## src/rtl/multiword_add_seq.sv

```systemverilog
`default_nettype none
// ============================================================================
// multiword_add_seq : WORDS x 8-bit add/subtract, one byte slice per cycle,
//                     LSB slice first, through an external 8-bit adder.
// Revision 1.0 - initial release
// ============================================================================
module multiword_add_seq #(
  parameter int WORDS = 4
) (
  input  logic                 clk,
  input  logic                 rst,
  input  logic                 in_valid,
  output logic                 in_ready,
  input  logic [8*WORDS-1:0]   op_a,
  input  logic [8*WORDS-1:0]   op_b,
  input  logic                 sub,
  input  logic                 cin,
  output logic                 out_valid,
  input  logic                 out_ready,
  output logic [8*WORDS-1:0]   sum,
  output logic                 cout,
  output logic                 ovf,
  output logic [7:0]           add_a,
  output logic [7:0]           add_b,
  output logic                 add_ci,
  input  logic [7:0]           add_s,
  input  logic                 add_co
);

  localparam int            W        = 8 * WORDS;
  localparam int            IW       = $clog2(WORDS);
  localparam logic [IW-1:0] LAST_IDX = IW'(WORDS - 1);

  typedef enum logic [1:0] {
    IDLE = 2'd0,
    RUN  = 2'd1,
    DONE = 2'd2
  } state_t;

  state_t        state_q, state_d;
  logic [IW-1:0] idx_q, idx_d;
  logic [W-1:0]  a_q, a_d;
  logic [W-1:0]  b_q, b_d;
  logic [W-1:0]  sum_q, sum_d;
  logic          carry_q, carry_d;
  logic          cout_q, cout_d;
  logic          ovf_q, ovf_d;
  logic [7:0]    slice_a, slice_b;

  // Constant-index slice mux keeps every select in range for any legal WORDS.
  always_comb begin
    slice_a = '0;
    slice_b = '0;
    for (int k = 0; k < WORDS; k++) begin
      if (idx_q == IW'(k)) begin
        slice_a = a_q[8*k +: 8];
        slice_b = b_q[8*k +: 8];
      end
    end
  end

  always_comb begin
    state_d = state_q;
    idx_d   = idx_q;
    a_d     = a_q;
    b_d     = b_q;
    sum_d   = sum_q;
    carry_d = carry_q;
    cout_d  = cout_q;
    ovf_d   = ovf_q;
    add_a   = '0;
    add_b   = '0;
    add_ci  = 1'b0;

    case (state_q)
      IDLE: begin
        if (in_valid) begin
          a_d     = op_a;
          b_d     = sub ? ~op_b : op_b;
          carry_d = sub | cin;
          idx_d   = '0;
          state_d = RUN;
        end
      end
      RUN: begin
        add_a   = slice_a;
        add_b   = slice_b;
        add_ci  = carry_q;
        for (int k = 0; k < WORDS; k++) begin
          if (idx_q == IW'(k)) begin
            sum_d[8*k +: 8] = add_s;
          end
        end
        carry_d = add_co;
        if (idx_q == LAST_IDX) begin
          // Signed overflow: operand signs agree but the result sign differs.
          cout_d  = add_co;
          ovf_d   = (a_q[W-1] == b_q[W-1]) & (add_s[7] != a_q[W-1]);
          idx_d   = '0;
          state_d = DONE;
        end else begin
          idx_d = idx_q + 1'b1;
        end
      end
      DONE: begin
        if (out_ready) begin
          state_d = IDLE;
        end
      end
      default: begin
        state_d = IDLE;
      end
    endcase
  end

  always_ff @(posedge clk or negedge rst) begin
    if (!rst) begin
      state_q <= IDLE;
      idx_q   <= '0;
      a_q     <= '0;
      b_q     <= '0;
      sum_q   <= '0;
      carry_q <= 1'b0;
      cout_q  <= 1'b0;
      ovf_q   <= 1'b0;
    end else begin
      state_q <= state_d;
      idx_q   <= idx_d;
      a_q     <= a_d;
      b_q     <= b_d;
      sum_q   <= sum_d;
      carry_q <= carry_d;
      cout_q  <= cout_d;
      ovf_q   <= ovf_d;
    end
  end

  assign in_ready  = (state_q == IDLE);
  assign out_valid = (state_q == DONE);
  assign sum       = sum_q;
  assign cout      = cout_q;
  assign ovf       = ovf_q;

endmodule
`default_nettype wire

```

## config.mk

```make
export PLATFORM = ihp-sg13g2
export DESIGN_NAME = multiword_add_seq
export DESIGN_NICKNAME = d
export VERILOG_FILES = /design/src/rtl/multiword_add_seq.sv
export SDC_FILE = /design/constraint.sdc
export NUM_CORES = 1
export LEC_CHECK = 0
export CORE_AREA = 18 18 122 165
export CTS_CLUSTER_SIZE = 4
export DETAILED_ROUTE_END_ITERATION = 10
export DIE_AREA = 0 0 140 183
export DONT_BUFFER_PORTS = 1
export PLACE_DENSITY = 0.82
export SETUP_SLACK_MARGIN = 0.15
export SLEW_MARGIN = 30
export SYNTH_ARGS = -nofsm -noshare
export SYNTH_HDL_FRONTEND = slang
export SYNTH_SLANG_ARGS = --single-unit
```

## constraint.sdc

```tcl
create_clock -name clk -period 1.25 [get_ports clk]
set_clock_uncertainty 0.2 [all_clocks]
set_input_delay 0.1875 -clock clk [delete_from_list [all_inputs] [get_ports clk]]
set_output_delay 0.1875 -clock clk [all_outputs]
set_load 0.01 [all_outputs]
```

==> impl_metrics.yaml, run 1 <==
status:
  status: "finished, violations left"
  failing_checks: "hold timing, fanout limit, setup timing"
global_route:
  grt_util_metal2_pct: 25.2
  grt_start_max_net_pins: 104
  grt_pass1_wl_mm: 25.0
  number_of_global_route_vias_before_repair: 3179
  globalRoute.busiestLayer: "Metal2"
  grt.metal4_usage_pct: 0.145
  grt_util_all_layers_pct: 9.07
  grt.overflow.total: 0
  antenna_found_initial: 0
  global_route_track_usage_on_metal3_pct: 12.5
layout:
  final_core_utilization_pct: 77.9
  num_antenna_cells: 0
  layout.nets: 518
  summed_area_of_non_filler_cells_in_the_final_layout_um2: 11600
  drive_above_1_share_pct: 17.0
  layout-area-overhead-vs-synth_pct: 32.7
synth:
  synthTopCellsByArea: "sg13g2_dfrbpq_1 58%, sg13g2_mux2_1 20%, sg13g2_mux4_1 7.0%, sg13g2_xor2_1 5.3%, sg13g2_buf_8 3.0%"
  postSynth.topFlopCell: "sg13g2_dfrbpq_1"
  syn_nets: 401
  ys_ff_latch: 103
  synthMostInstantiatedCell: "sg13g2_dfrbpq_1"
  netlist.top_cell.by_area: "sg13g2_dfrbpq_1"
  synthesis.instances: 322
  post_synth.cell_area_avg_um2: 27.2
  mappedNetlistArea_um2: 8750
  synth_top_area_share_pct: 57.7
  yosysSeqAreaShare_pct: 57.7
  yosys_warnings: 1
  synthDistinctLibCells: 24
  synth_commonest_cells: "103 x sg13g2_dfrbpq_1, 98 x sg13g2_mux2_1, 32 x sg13g2_xor2_1, 18 x sg13g2_and2_1, 16 x sg13g2_mux4_1"
place:
  detailed_place_hpwl_mm: 10.9
  io_buffer_count: 0
  detailedPlace.worstSlack_ps: -0.742
  gp_routability_congestion: 0.523
  placed_cell_area_um2: 8710
timing:
  finalWorstSetupSlack_ps: -155
  worst_slew_pin_slew_ps: 173
  maxClockFrequency_mhz: 712
  holdWs_ps: -203
  drv_fanout: 1
  worst_slew_margin_rel_pct: 93.1
  finalSetupViolCount: 17
  period_needed_ps: 1400
  totalNegativeSetupSlack_ps: -2050
  finalHoldViolCount: 136
  unrepaired_setup_endpoints_after_global_routing: "yes"
  report.final.slew_viol_count: 0
  post-route-period-util_pct: 112
detailed_routing:
  drt-vias-per-instance: 6.51
  routed_wl_mm: 17.0
  metal4RoutedLength_um: 262
  avgRoutedWirePerCell_um: 38.2
  ant_nets: 0
  metal2Wirelength_mm: 10.0
  detailroute.wirelength.metal3_mm: 6.74
  drt_iter0_drc: 145
  route.vias.total: 2904
  drt_pre_antenna_iters: 4
  drt_drc_violations_left: 0
floorplanning:
  die_height_um: 183
  dieArea_um2: 25600
  initial_utilization_pct: 58.7
  design.portCount: 132
  fp-row-count: 38
  well_tap_count: 0
  core_area_um2: 14900
  die_span_x_um: 140
worst_setup_path:
  worst-setup-path-type: "flip-flop to primary output"
  crit_path_start: "idx_q[0]"
  endpoint_kind: "primary output"
  worst_path_largest_cell_delay_ps: 260
  cp_data_required_time_ps: 860
  worstPathCellList: "buf_8 -> mux4_1 -> and2_2"
  critical_path.top_delay_family: "multiplexers"
  cp_slowest_cell: "sg13g2_mux4_1"
  reg2reg_slack_ps: 20
  timing.rr.end: "sum[28]"
  critPathMaxFanout: 6
  cp_data_arrival_time_ps: 1020
  crit_buf_inv: 1
  r2r_cells: 5
  regToRegStartpoint: "state_q[0]"
  cp.depth: 3
  startpoint_type: "flip-flop"
clocking:
  cts_hold_buffers: 76
  cts_num_sinks: 103
  cts.root.buffer_cell: "sg13g2_buf_8"
  clock_network_latency_to_the_later_pin_of_the_worst_skew_pair_ps: 300
  cts_tree: "built"
  cts.reportedPaths.clkPinSlew_ps: 30
  htree_num_levels: 4
  ctsLongestPathBuffers: 2
  cts_buf_count: 17
hold_path:
  hold_path_class: "input port to asynchronous set/reset pin"
power_and_ir_drop:
  total_leakage_power_nw: 352
  vdd_ir_drop_max_mv: 9.64
  power.density_nw_per_um2: 1310
flow_run:
  drv_cap: 0
==> placed cells by master, fill, tap and decap left out, types with 4 or more instances in the layout <==
cell                  count
sg13g2_dfrbpq_1          99
sg13g2_mux2_1            98
sg13g2_dlygate4sd3_1     76
sg13g2_xor2_1            32
sg13g2_buf_16            30
sg13g2_buf_8             18
sg13g2_mux4_1            16
sg13g2_inv_1             12
sg13g2_and2_2            10
sg13g2_and2_1             8
sg13g2_buf_1              8
sg13g2_o21ai_1            7
sg13g2_nand2b_1           5
sg13g2_dfrbpq_2           4
==> worst register-to-register path, stage by stage, from the launching register on <==
cell and delay (ps):
sg13g2_dfrbpq_2 190, sg13g2_nor2b_2 180, sg13g2_buf_2 130, sg13g2_and3_2 160, sg13g2_buf_8 100, sg13g2_mux2_1 160
==> logic make-up after synthesis <==
group / after synthesis / synth area share (%)
buf+inv: 26 / 4.56
compound gates: 10 / 1.08
flops: 103 / 57.7
mux: 114 / 27.3
simple gates: 37 / 4.07
xor+xnor: 32 / 5.31
==> cell type report <==
| cell class | instances | area [um2] |
|---|---|---|
| clock buffers | 17 | 749 |
| flip-flops and latches | 103 | 5050 |
| inverters | 3 | 16.3 |
| fillers | 449 | 3290 |
| clock inverters | 9 | 49.0 |
| repair buffers | 121 | 2410 |
| multi-input cells | 193 | 3330 |
==> worst max path at each step <==
stage                     to  slack (ps)
global route        add_b[4]        -210
global placement    add_b[1]          30
detailed placement  add_b[1]        -0.7
finish              add_b[4]        -150
floorplan           add_a[0]         160
CTS                 add_a[6]        -160
==> power by group <==
group / switching [mW] / internal [mW]
Clock: 0.963 / 1.94
Sequential: 0.844 / 6.76
Combinational: 1.50 / 3.16
==> what timing repair did <==
item	in CTS	in global routing
setup buffers	6	10
pin swaps	8	3
resized for setup	56	29
endpoints found under the setup margin	106	115
hold endpoints to repair	205	135
==> metal layers <==
metal | share of wire [%] | vias to the layer above
Metal5 | 0 | -
Metal2 | 59 | 1384
Metal4 | 1.5 | 0
Metal1 | - | 1476
Metal3 | 40 | 44
==> stage by stage <==
step	std cells	power [mW]
after detailed placement	328	11.1
after floorplan	322	10.4
final	446	15.2
after global placement	328	10.9
after global routing	446	15.8
after CTS	436	14.8
==> flip-flops by register name, indices dropped and copies added (netlist names) <==
signal   flops
a_q         32
b_q         32
carry_q      1
cout         1
idx_q        2
ovf          1
state_q      2
sum         32
(Power assumes the default switching activity.)
==> inputs of run 2 (changes only) <==
--- a/config.mk
+++ b/config.mk
@@ -5,12 +5,15 @@
 export SDC_FILE = /design/constraint.sdc
 export NUM_CORES = 1
 export LEC_CHECK = 0
-export CORE_AREA = 18 18 122 165
+export CELL_PAD_IN_SITES_DETAIL_PLACEMENT = 0
+export CELL_PAD_IN_SITES_GLOBAL_PLACEMENT = 1
+export CORE_AREA = 18 18 129 176
 export CTS_CLUSTER_SIZE = 4
 export DETAILED_ROUTE_END_ITERATION = 10
-export DIE_AREA = 0 0 140 183
+export DIE_AREA = 0 0 147 194
 export DONT_BUFFER_PORTS = 1
-export PLACE_DENSITY = 0.82
+export PLACE_DENSITY = 0.85
+export RECOVER_POWER = 25
 export SETUP_SLACK_MARGIN = 0.15
 export SLEW_MARGIN = 30
 export SYNTH_ARGS = -nofsm -noshare
==> impl_metrics.yaml, run 2 (same netlist as run 1, synthesis figures left out) <==
hold_path:
  hold_path_class: "input port to asynchronous set/reset pin"
timing:
  holdWs_ps: -194
  period_needed_ps: 1380
  maxClockFrequency_mhz: 725
  drv_fanout: 1
  finalWorstSetupSlack_ps: -130
  unrepaired_setup_endpoints_after_global_routing: "yes"
  report.final.slew_viol_count: 0
  finalSetupViolCount: 17
  finalHoldViolCount: 136
  totalNegativeSetupSlack_ps: -1860
  post-route-period-util_pct: 110
  worst_slew_margin_rel_pct: 93.3
  worst_slew_pin_slew_ps: 169
worst_setup_path:
  reg2reg_slack_ps: 10
  crit_end: "add_a[4]"
  r2r_cells: 7
  startpoint_type: "flip-flop"
  worst-setup-path-type: "flip-flop to primary output"
  regToRegStartpoint: "state_q[1]"
  endpoint_kind: "primary output"
  cp_data_arrival_time_ps: 990
  cp_data_required_time_ps: 860
  critPathMaxFanout: 7
  crit_path_start: "idx_q[0]"
  timing.rr.end: "a_q[13]"
floorplanning:
  fp-row-count: 41
  design.portCount: 132
  die_span_x_um: 147
  initial_utilization_pct: 51.1
  core_area_um2: 17100
  dieArea_um2: 28500
  die_height_um: 194
  well_tap_count: 0
clocking:
  ctsLongestPathBuffers: 2
  htree_num_levels: 4
  cts.reportedPaths.clkPinSlew_ps: 30
  cts_num_sinks: 103
  cts.root.buffer_cell: "sg13g2_buf_8"
  cts_buf_count: 17
  clock_network_latency_to_the_later_pin_of_the_worst_skew_pair_ps: 290
  cts_tree: "built"
  cts_hold_buffers: 76
detailed_routing:
  drt_pre_antenna_iters: 4
  route.vias.total: 2795
  avgRoutedWirePerCell_um: 35.7
  drt-vias-per-instance: 6.16
  drt_iter0_drc: 127
  routed_wl_mm: 16.2
  ant_nets: 0
  drt_drc_violations_left: 0
global_route:
  grt_util_all_layers_pct: 7.91
  grt_pass1_wl_mm: 24.3
  number_of_global_route_vias_before_repair: 3179
  antenna_found_initial: 0
  grt.overflow.total: 0
  grt_start_max_net_pins: 104
place:
  placed_cell_area_um2: 8670
  detailedPlace.worstSlack_ps: 12.0
  detailed_place_hpwl_mm: 11.1
  gp_routability_congestion: 0.559
  dp_cells: 328
  io_buffer_count: 0
layout:
  layout.nets: 526
  drive_above_1_share_pct: 17.6
  layout-area-overhead-vs-synth_pct: 32.7
  summed_area_of_non_filler_cells_in_the_final_layout_um2: 11600
  num-fill-cells: 656
  num_antenna_cells: 0
  final_cell_mix: "99 x sg13g2_dfrbpq_1, 98 x sg13g2_mux2_1, 76 x sg13g2_dlygate4sd3_1"
  final_core_utilization_pct: 67.8
  mostFrequentLayoutCell: "sg13g2_dfrbpq_1"
  final_cells: 454
status:
  failing_checks: "hold timing, fanout limit, setup timing"
  status: "finished, violations left"
power_and_ir_drop:
  total_leakage_power_nw: 483
  power_mw: 15.0
  power.density_nw_per_um2: 1290
  vdd_ir_drop_max_mv: 16.9
flow_run:
  drv_cap: 0
[run 2: power by group]
part	switching [mW]	internal, mW
clock network	0.934	1.94
registers	0.812	6.76
logic	1.41	3.11
total	3.16	11.8
[run 2: repair_timing]
action | in CTS | in global routing
pin swaps | 8 | 6
resized for setup | 77 | 19
hold endpoints to repair | 205 | 136
setup endpoints to repair | 113 | 121
setup buffers | 14 | 10
[run 2: area by class of cell]
| type | instances | area [um2] | area share, % |
|---|---|---|---|
| timing repair buffer | 129 | 2400 | 20.7 |
| clock inverter | 9 | 49.0 | 0.422 |
| sequential | 103 | 5050 | 43.5 |
| clock buffer | 17 | 749 | 6.46 |
| multi-input combinational | 193 | 3340 | 28.8 |
| inverter | 3 | 16.3 | 0.141 |
[run 2: worst min-delay path by stage]
| stage | startpoint | endpoint | slack (ps) | depth (start not counted) |
|---|---|---|---|---|
| after floorplan | rst | a_q[0] | 80 | 0 |
| after global placement | a_q[12] | a_q[12] | 110 | 1 |
| after detailed placement | a_q[19] | a_q[19] | 110 | 1 |
| after CTS | rst | b_q[0] | -160 | 0 |
| after global routing | rst | a_q[14] | -190 | 0 |
| final | rst | b_q[0] | -190 | 0 |
[run 2: per-layer routing]
metal   wire, um  up-vias  global-route usage [%]  part of all wire (%)
Metal3      6800       21                    11.9                    42
Metal4       144        0                   0.347                  0.89
Metal1         -     1494                       -                     -
Metal5         0        -                       0                     0
Metal2      9260     1280                    20.5                    57
[run 2: worst max-delay path, cell delays in order (launching register included)]
cell             delay, ps
sg13g2_dfrbpq_2        240
sg13g2_buf_8           130
sg13g2_mux4_1          230
sg13g2_and2_1          110
==> inputs of run 3 (changes only) <==
--- a/config.mk
+++ b/config.mk
@@ -5,14 +5,16 @@
 export SDC_FILE = /design/constraint.sdc
 export NUM_CORES = 1
 export LEC_CHECK = 0
+export ABC_AREA = 1
 export CELL_PAD_IN_SITES_DETAIL_PLACEMENT = 0
 export CELL_PAD_IN_SITES_GLOBAL_PLACEMENT = 1
-export CORE_AREA = 18 18 129 176
+export CORE_AREA = 18 18 136 186
 export CTS_CLUSTER_SIZE = 4
 export DETAILED_ROUTE_END_ITERATION = 10
-export DIE_AREA = 0 0 147 194
+export DIE_AREA = 0 0 154 204
 export DONT_BUFFER_PORTS = 1
-export PLACE_DENSITY = 0.85
+export GPL_TIMING_DRIVEN = 0
+export PLACE_DENSITY = 0.84
 export RECOVER_POWER = 25
 export SETUP_SLACK_MARGIN = 0.15
 export SLEW_MARGIN = 30
==> constraint.sdc (replaced) <==
create_clock -name clk -period 1.55 [get_ports clk]
set_clock_uncertainty 0.2 [all_clocks]
set_input_delay 0.2325 -clock clk [delete_from_list [all_inputs] [get_ports clk]]
set_output_delay 0.2325 -clock clk [all_outputs]
set_load 0.01 [all_outputs]
==> impl_metrics.yaml, run 3 <==
synth:
  synth_top_area_share_pct: 55.0
  synthesis.instances: 578
  post_synth.cell_area_avg_um2: 15.9
  yosysSeqAreaShare_pct: 55.0
  netlist.top_cell.by_area: "sg13g2_dfrbpq_1"
  mappedNetlistArea_um2: 9170
  synthTopCellsByArea: "sg13g2_dfrbpq_1 55%, sg13g2_nand2_1 12%, sg13g2_o21ai_1 9.0%, sg13g2_xnor2_1 5.1%, sg13g2_nand3_1 4.9%"
  ys_ff_latch: 103
  synthDistinctLibCells: 20
  synth_commonest_cells: "152 x sg13g2_nand2_1, 103 x sg13g2_dfrbpq_1, 91 x sg13g2_o21ai_1, 50 x sg13g2_nand3_1, 45 x sg13g2_inv_1"
  syn_nets: 657
  postSynth.topFlopCell: "sg13g2_dfrbpq_1"
  synthMostInstantiatedCell: "sg13g2_nand2_1"
  yosys_warnings: 1
global_route:
  grt_pass1_wl_mm: 32.0
  grt.overflow.total: 0
  grt_util_all_layers_pct: 9.27
  grt_start_max_net_pins: 104
  antenna_found_initial: 0
  number_of_global_route_vias_before_repair: 4344
layout:
  final_core_utilization_pct: 64.0
  layout.nets: 809
  summed_area_of_non_filler_cells_in_the_final_layout_um2: 12500
  final_cells: 737
  drive_above_1_share_pct: 22.3
  num-fill-cells: 917
  num_antenna_cells: 0
  layout-area-overhead-vs-synth_pct: 36.5
  mostFrequentLayoutCell: "sg13g2_nand2_1"
  area_taken_by_multi_input_logic_gates_um2: 3620
  final_cell_mix: "122 x sg13g2_nand2_1, 100 x sg13g2_dfrbpq_1, 91 x sg13g2_o21ai_1"
  layout.area.seq_um2: 5050
timing:
  finalWorstSetupSlack_ps: -89.5
  post-route-period-util_pct: 106
  drv_fanout: 1
  finalHoldViolCount: 103
  report.final.slew_viol_count: 0
  finalSetupViolCount: 16
  maxClockFrequency_mhz: 610
  period_needed_ps: 1640
  holdWs_ps: -154
  unrepaired_setup_endpoints_after_global_routing: "yes"
  worst_slew_pin_slew_ps: 309
  worst_slew_margin_rel_pct: 87.7
detailed_routing:
  routed_wl_mm: 21.7
  metal4RoutedLength_mm: 1.01
  avgRoutedWirePerCell_um: 29.4
  drt-vias-per-instance: 5.94
  metal2Wirelength_mm: 12.2
  highest_signal_layer_in_the_routed_design: "Metal4"
  drt_drc_violations_left: 0
  ant_nets: 0
  route.vias.total: 4381
  drt_pre_antenna_iters: 4
  detailroute.wirelength.metal3_mm: 8.45
  drt_iter0_drc: 304
clocking:
  cts_tree: "built"
  htree_num_levels: 4
  cts.reportedPaths.clkPinSlew_ps: 30
  cts_buf_count: 17
  ctsLongestPathBuffers: 2
  cts_hold_buffers: 75
  cts.root.buffer_cell: "sg13g2_buf_8"
  clock_network_latency_to_the_later_pin_of_the_worst_skew_pair_ps: 290
  cts_num_sinks: 103
place:
  dp_cells: 614
  gp_routability_congestion: 0.534
  io_buffer_count: 0
  detailed_place_hpwl_mm: 16.0
  placed_cell_area_um2: 9430
status:
  failing_checks: "hold timing, fanout limit, setup timing"
  status: "finished, violations left"
floorplanning:
  die_height_um: 204
  core_area_um2: 19600
  fp-row-count: 44
  dieArea_um2: 31400
  die_span_x_um: 154
  well_tap_count: 0
  design.portCount: 132
  initial_utilization_pct: 46.9
worst_setup_path:
  cp_data_arrival_time_ps: 1210
  endpoint_kind: "primary output"
  startpoint_type: "flip-flop"
  critPathMaxFanout: 8
  cp_data_required_time_ps: 1120
  worst-setup-path-type: "flip-flop to primary output"
power_and_ir_drop:
  vdd_ir_drop_max_mv: 26.7
  total_leakage_power_nw: 567
  power.density_nw_per_um2: 1000
hold_path:
  hold_path_class: "input port to asynchronous set/reset pin"
flow_run:
  drv_cap: 0
[run 3: metal layers]
layer   vias to the layer above  GRT usage (%)
Metal5                        -              0
Metal3                      112           12.5
Metal2                     2026           26.0
Metal1                     2243              -
Metal4                        0          0.160
[run 3: metrics by stage]
step / TNS (ps) / worst slack, ps / power, mW / hold slack, ps
6_report: -829 / -89.5 / 12.5 / -154
5_1_grt: -2030 / -171 / 13.1 / -150
4_1_cts: -1080 / -109 / 12.2 / -115
3_5_place_dp: -2780 / -304 / 8.82 / 81.6
3_3_place_gp: 0 / 255 / 8.54 / 78.4
2_1_floorplan: 0 / 435 / 7.81 / 67.3
[run 3: cell type report]
type | instances | share of cell area (%)
multi-input combinational | 389 | 28.9
inverter | 49 | 2.36
timing repair buffer | 133 | 17.2
sequential | 103 | 40.4
clock inverter | 9 | 0.391
buffer | 37 | 4.81
clock buffer | 17 | 5.99
[run 3: final timing paths]
check                      startpoint  endpoint  slack (ps)  cells past startpoint
setup / recovery             idx_q[1]  add_a[1]         -90                     11
min in group clk                  cin   carry_q          30                      6
hold / removal                    rst    b_q[2]        -150                      0
setup reg to reg             idx_q[1]   sum[18]         210                      8
hold reg to reg                b_q[4]    b_q[4]          90                      2
max in group asynchronous         rst   carry_q        1230                      0
[run 3: power breakdown]
part | internal, mW | switching, mW | total (mW)
sequential | 5.35 | 0.626 | 5.97
combinational | 2.18 | 2.05 | 4.23
clock | 1.56 | 0.784 | 2.35
total | 9.09 | 3.46 | 12.5
[run 3: what timing repair did]
action	CTS	global route
cloned	0	0
hold endpoints to repair	205	56
pin swaps	25	16
setup buffers	8	14
endpoints found under the setup margin	90	84
gates resized for setup	115	50
[run 3: kinds of logic (layout without fill, tap and decap cells)]
logic type      after synthesis  after routing  share of synthesized area (%)
simple gates                257            257                           22.0
flops                       103            103                           55.0
compound gates              100            100                           9.89
buf+inv                      86            245                           7.99
xor+xnor                     32             32                           5.07
[run 3: worst max-delay path, stage by stage, from the launching register on]
cell and delay, ps:
sg13g2_dfrbpq_1 190, sg13g2_buf_8 80, sg13g2_buf_16 70, sg13g2_nor2_2 60, sg13g2_buf_8 90, sg13g2_buf_16 70
sg13g2_buf_16 60, sg13g2_buf_16 70, sg13g2_nand2_2 50, sg13g2_nand2_2 40, sg13g2_nor2_2 30, sg13g2_nor2b_2 100
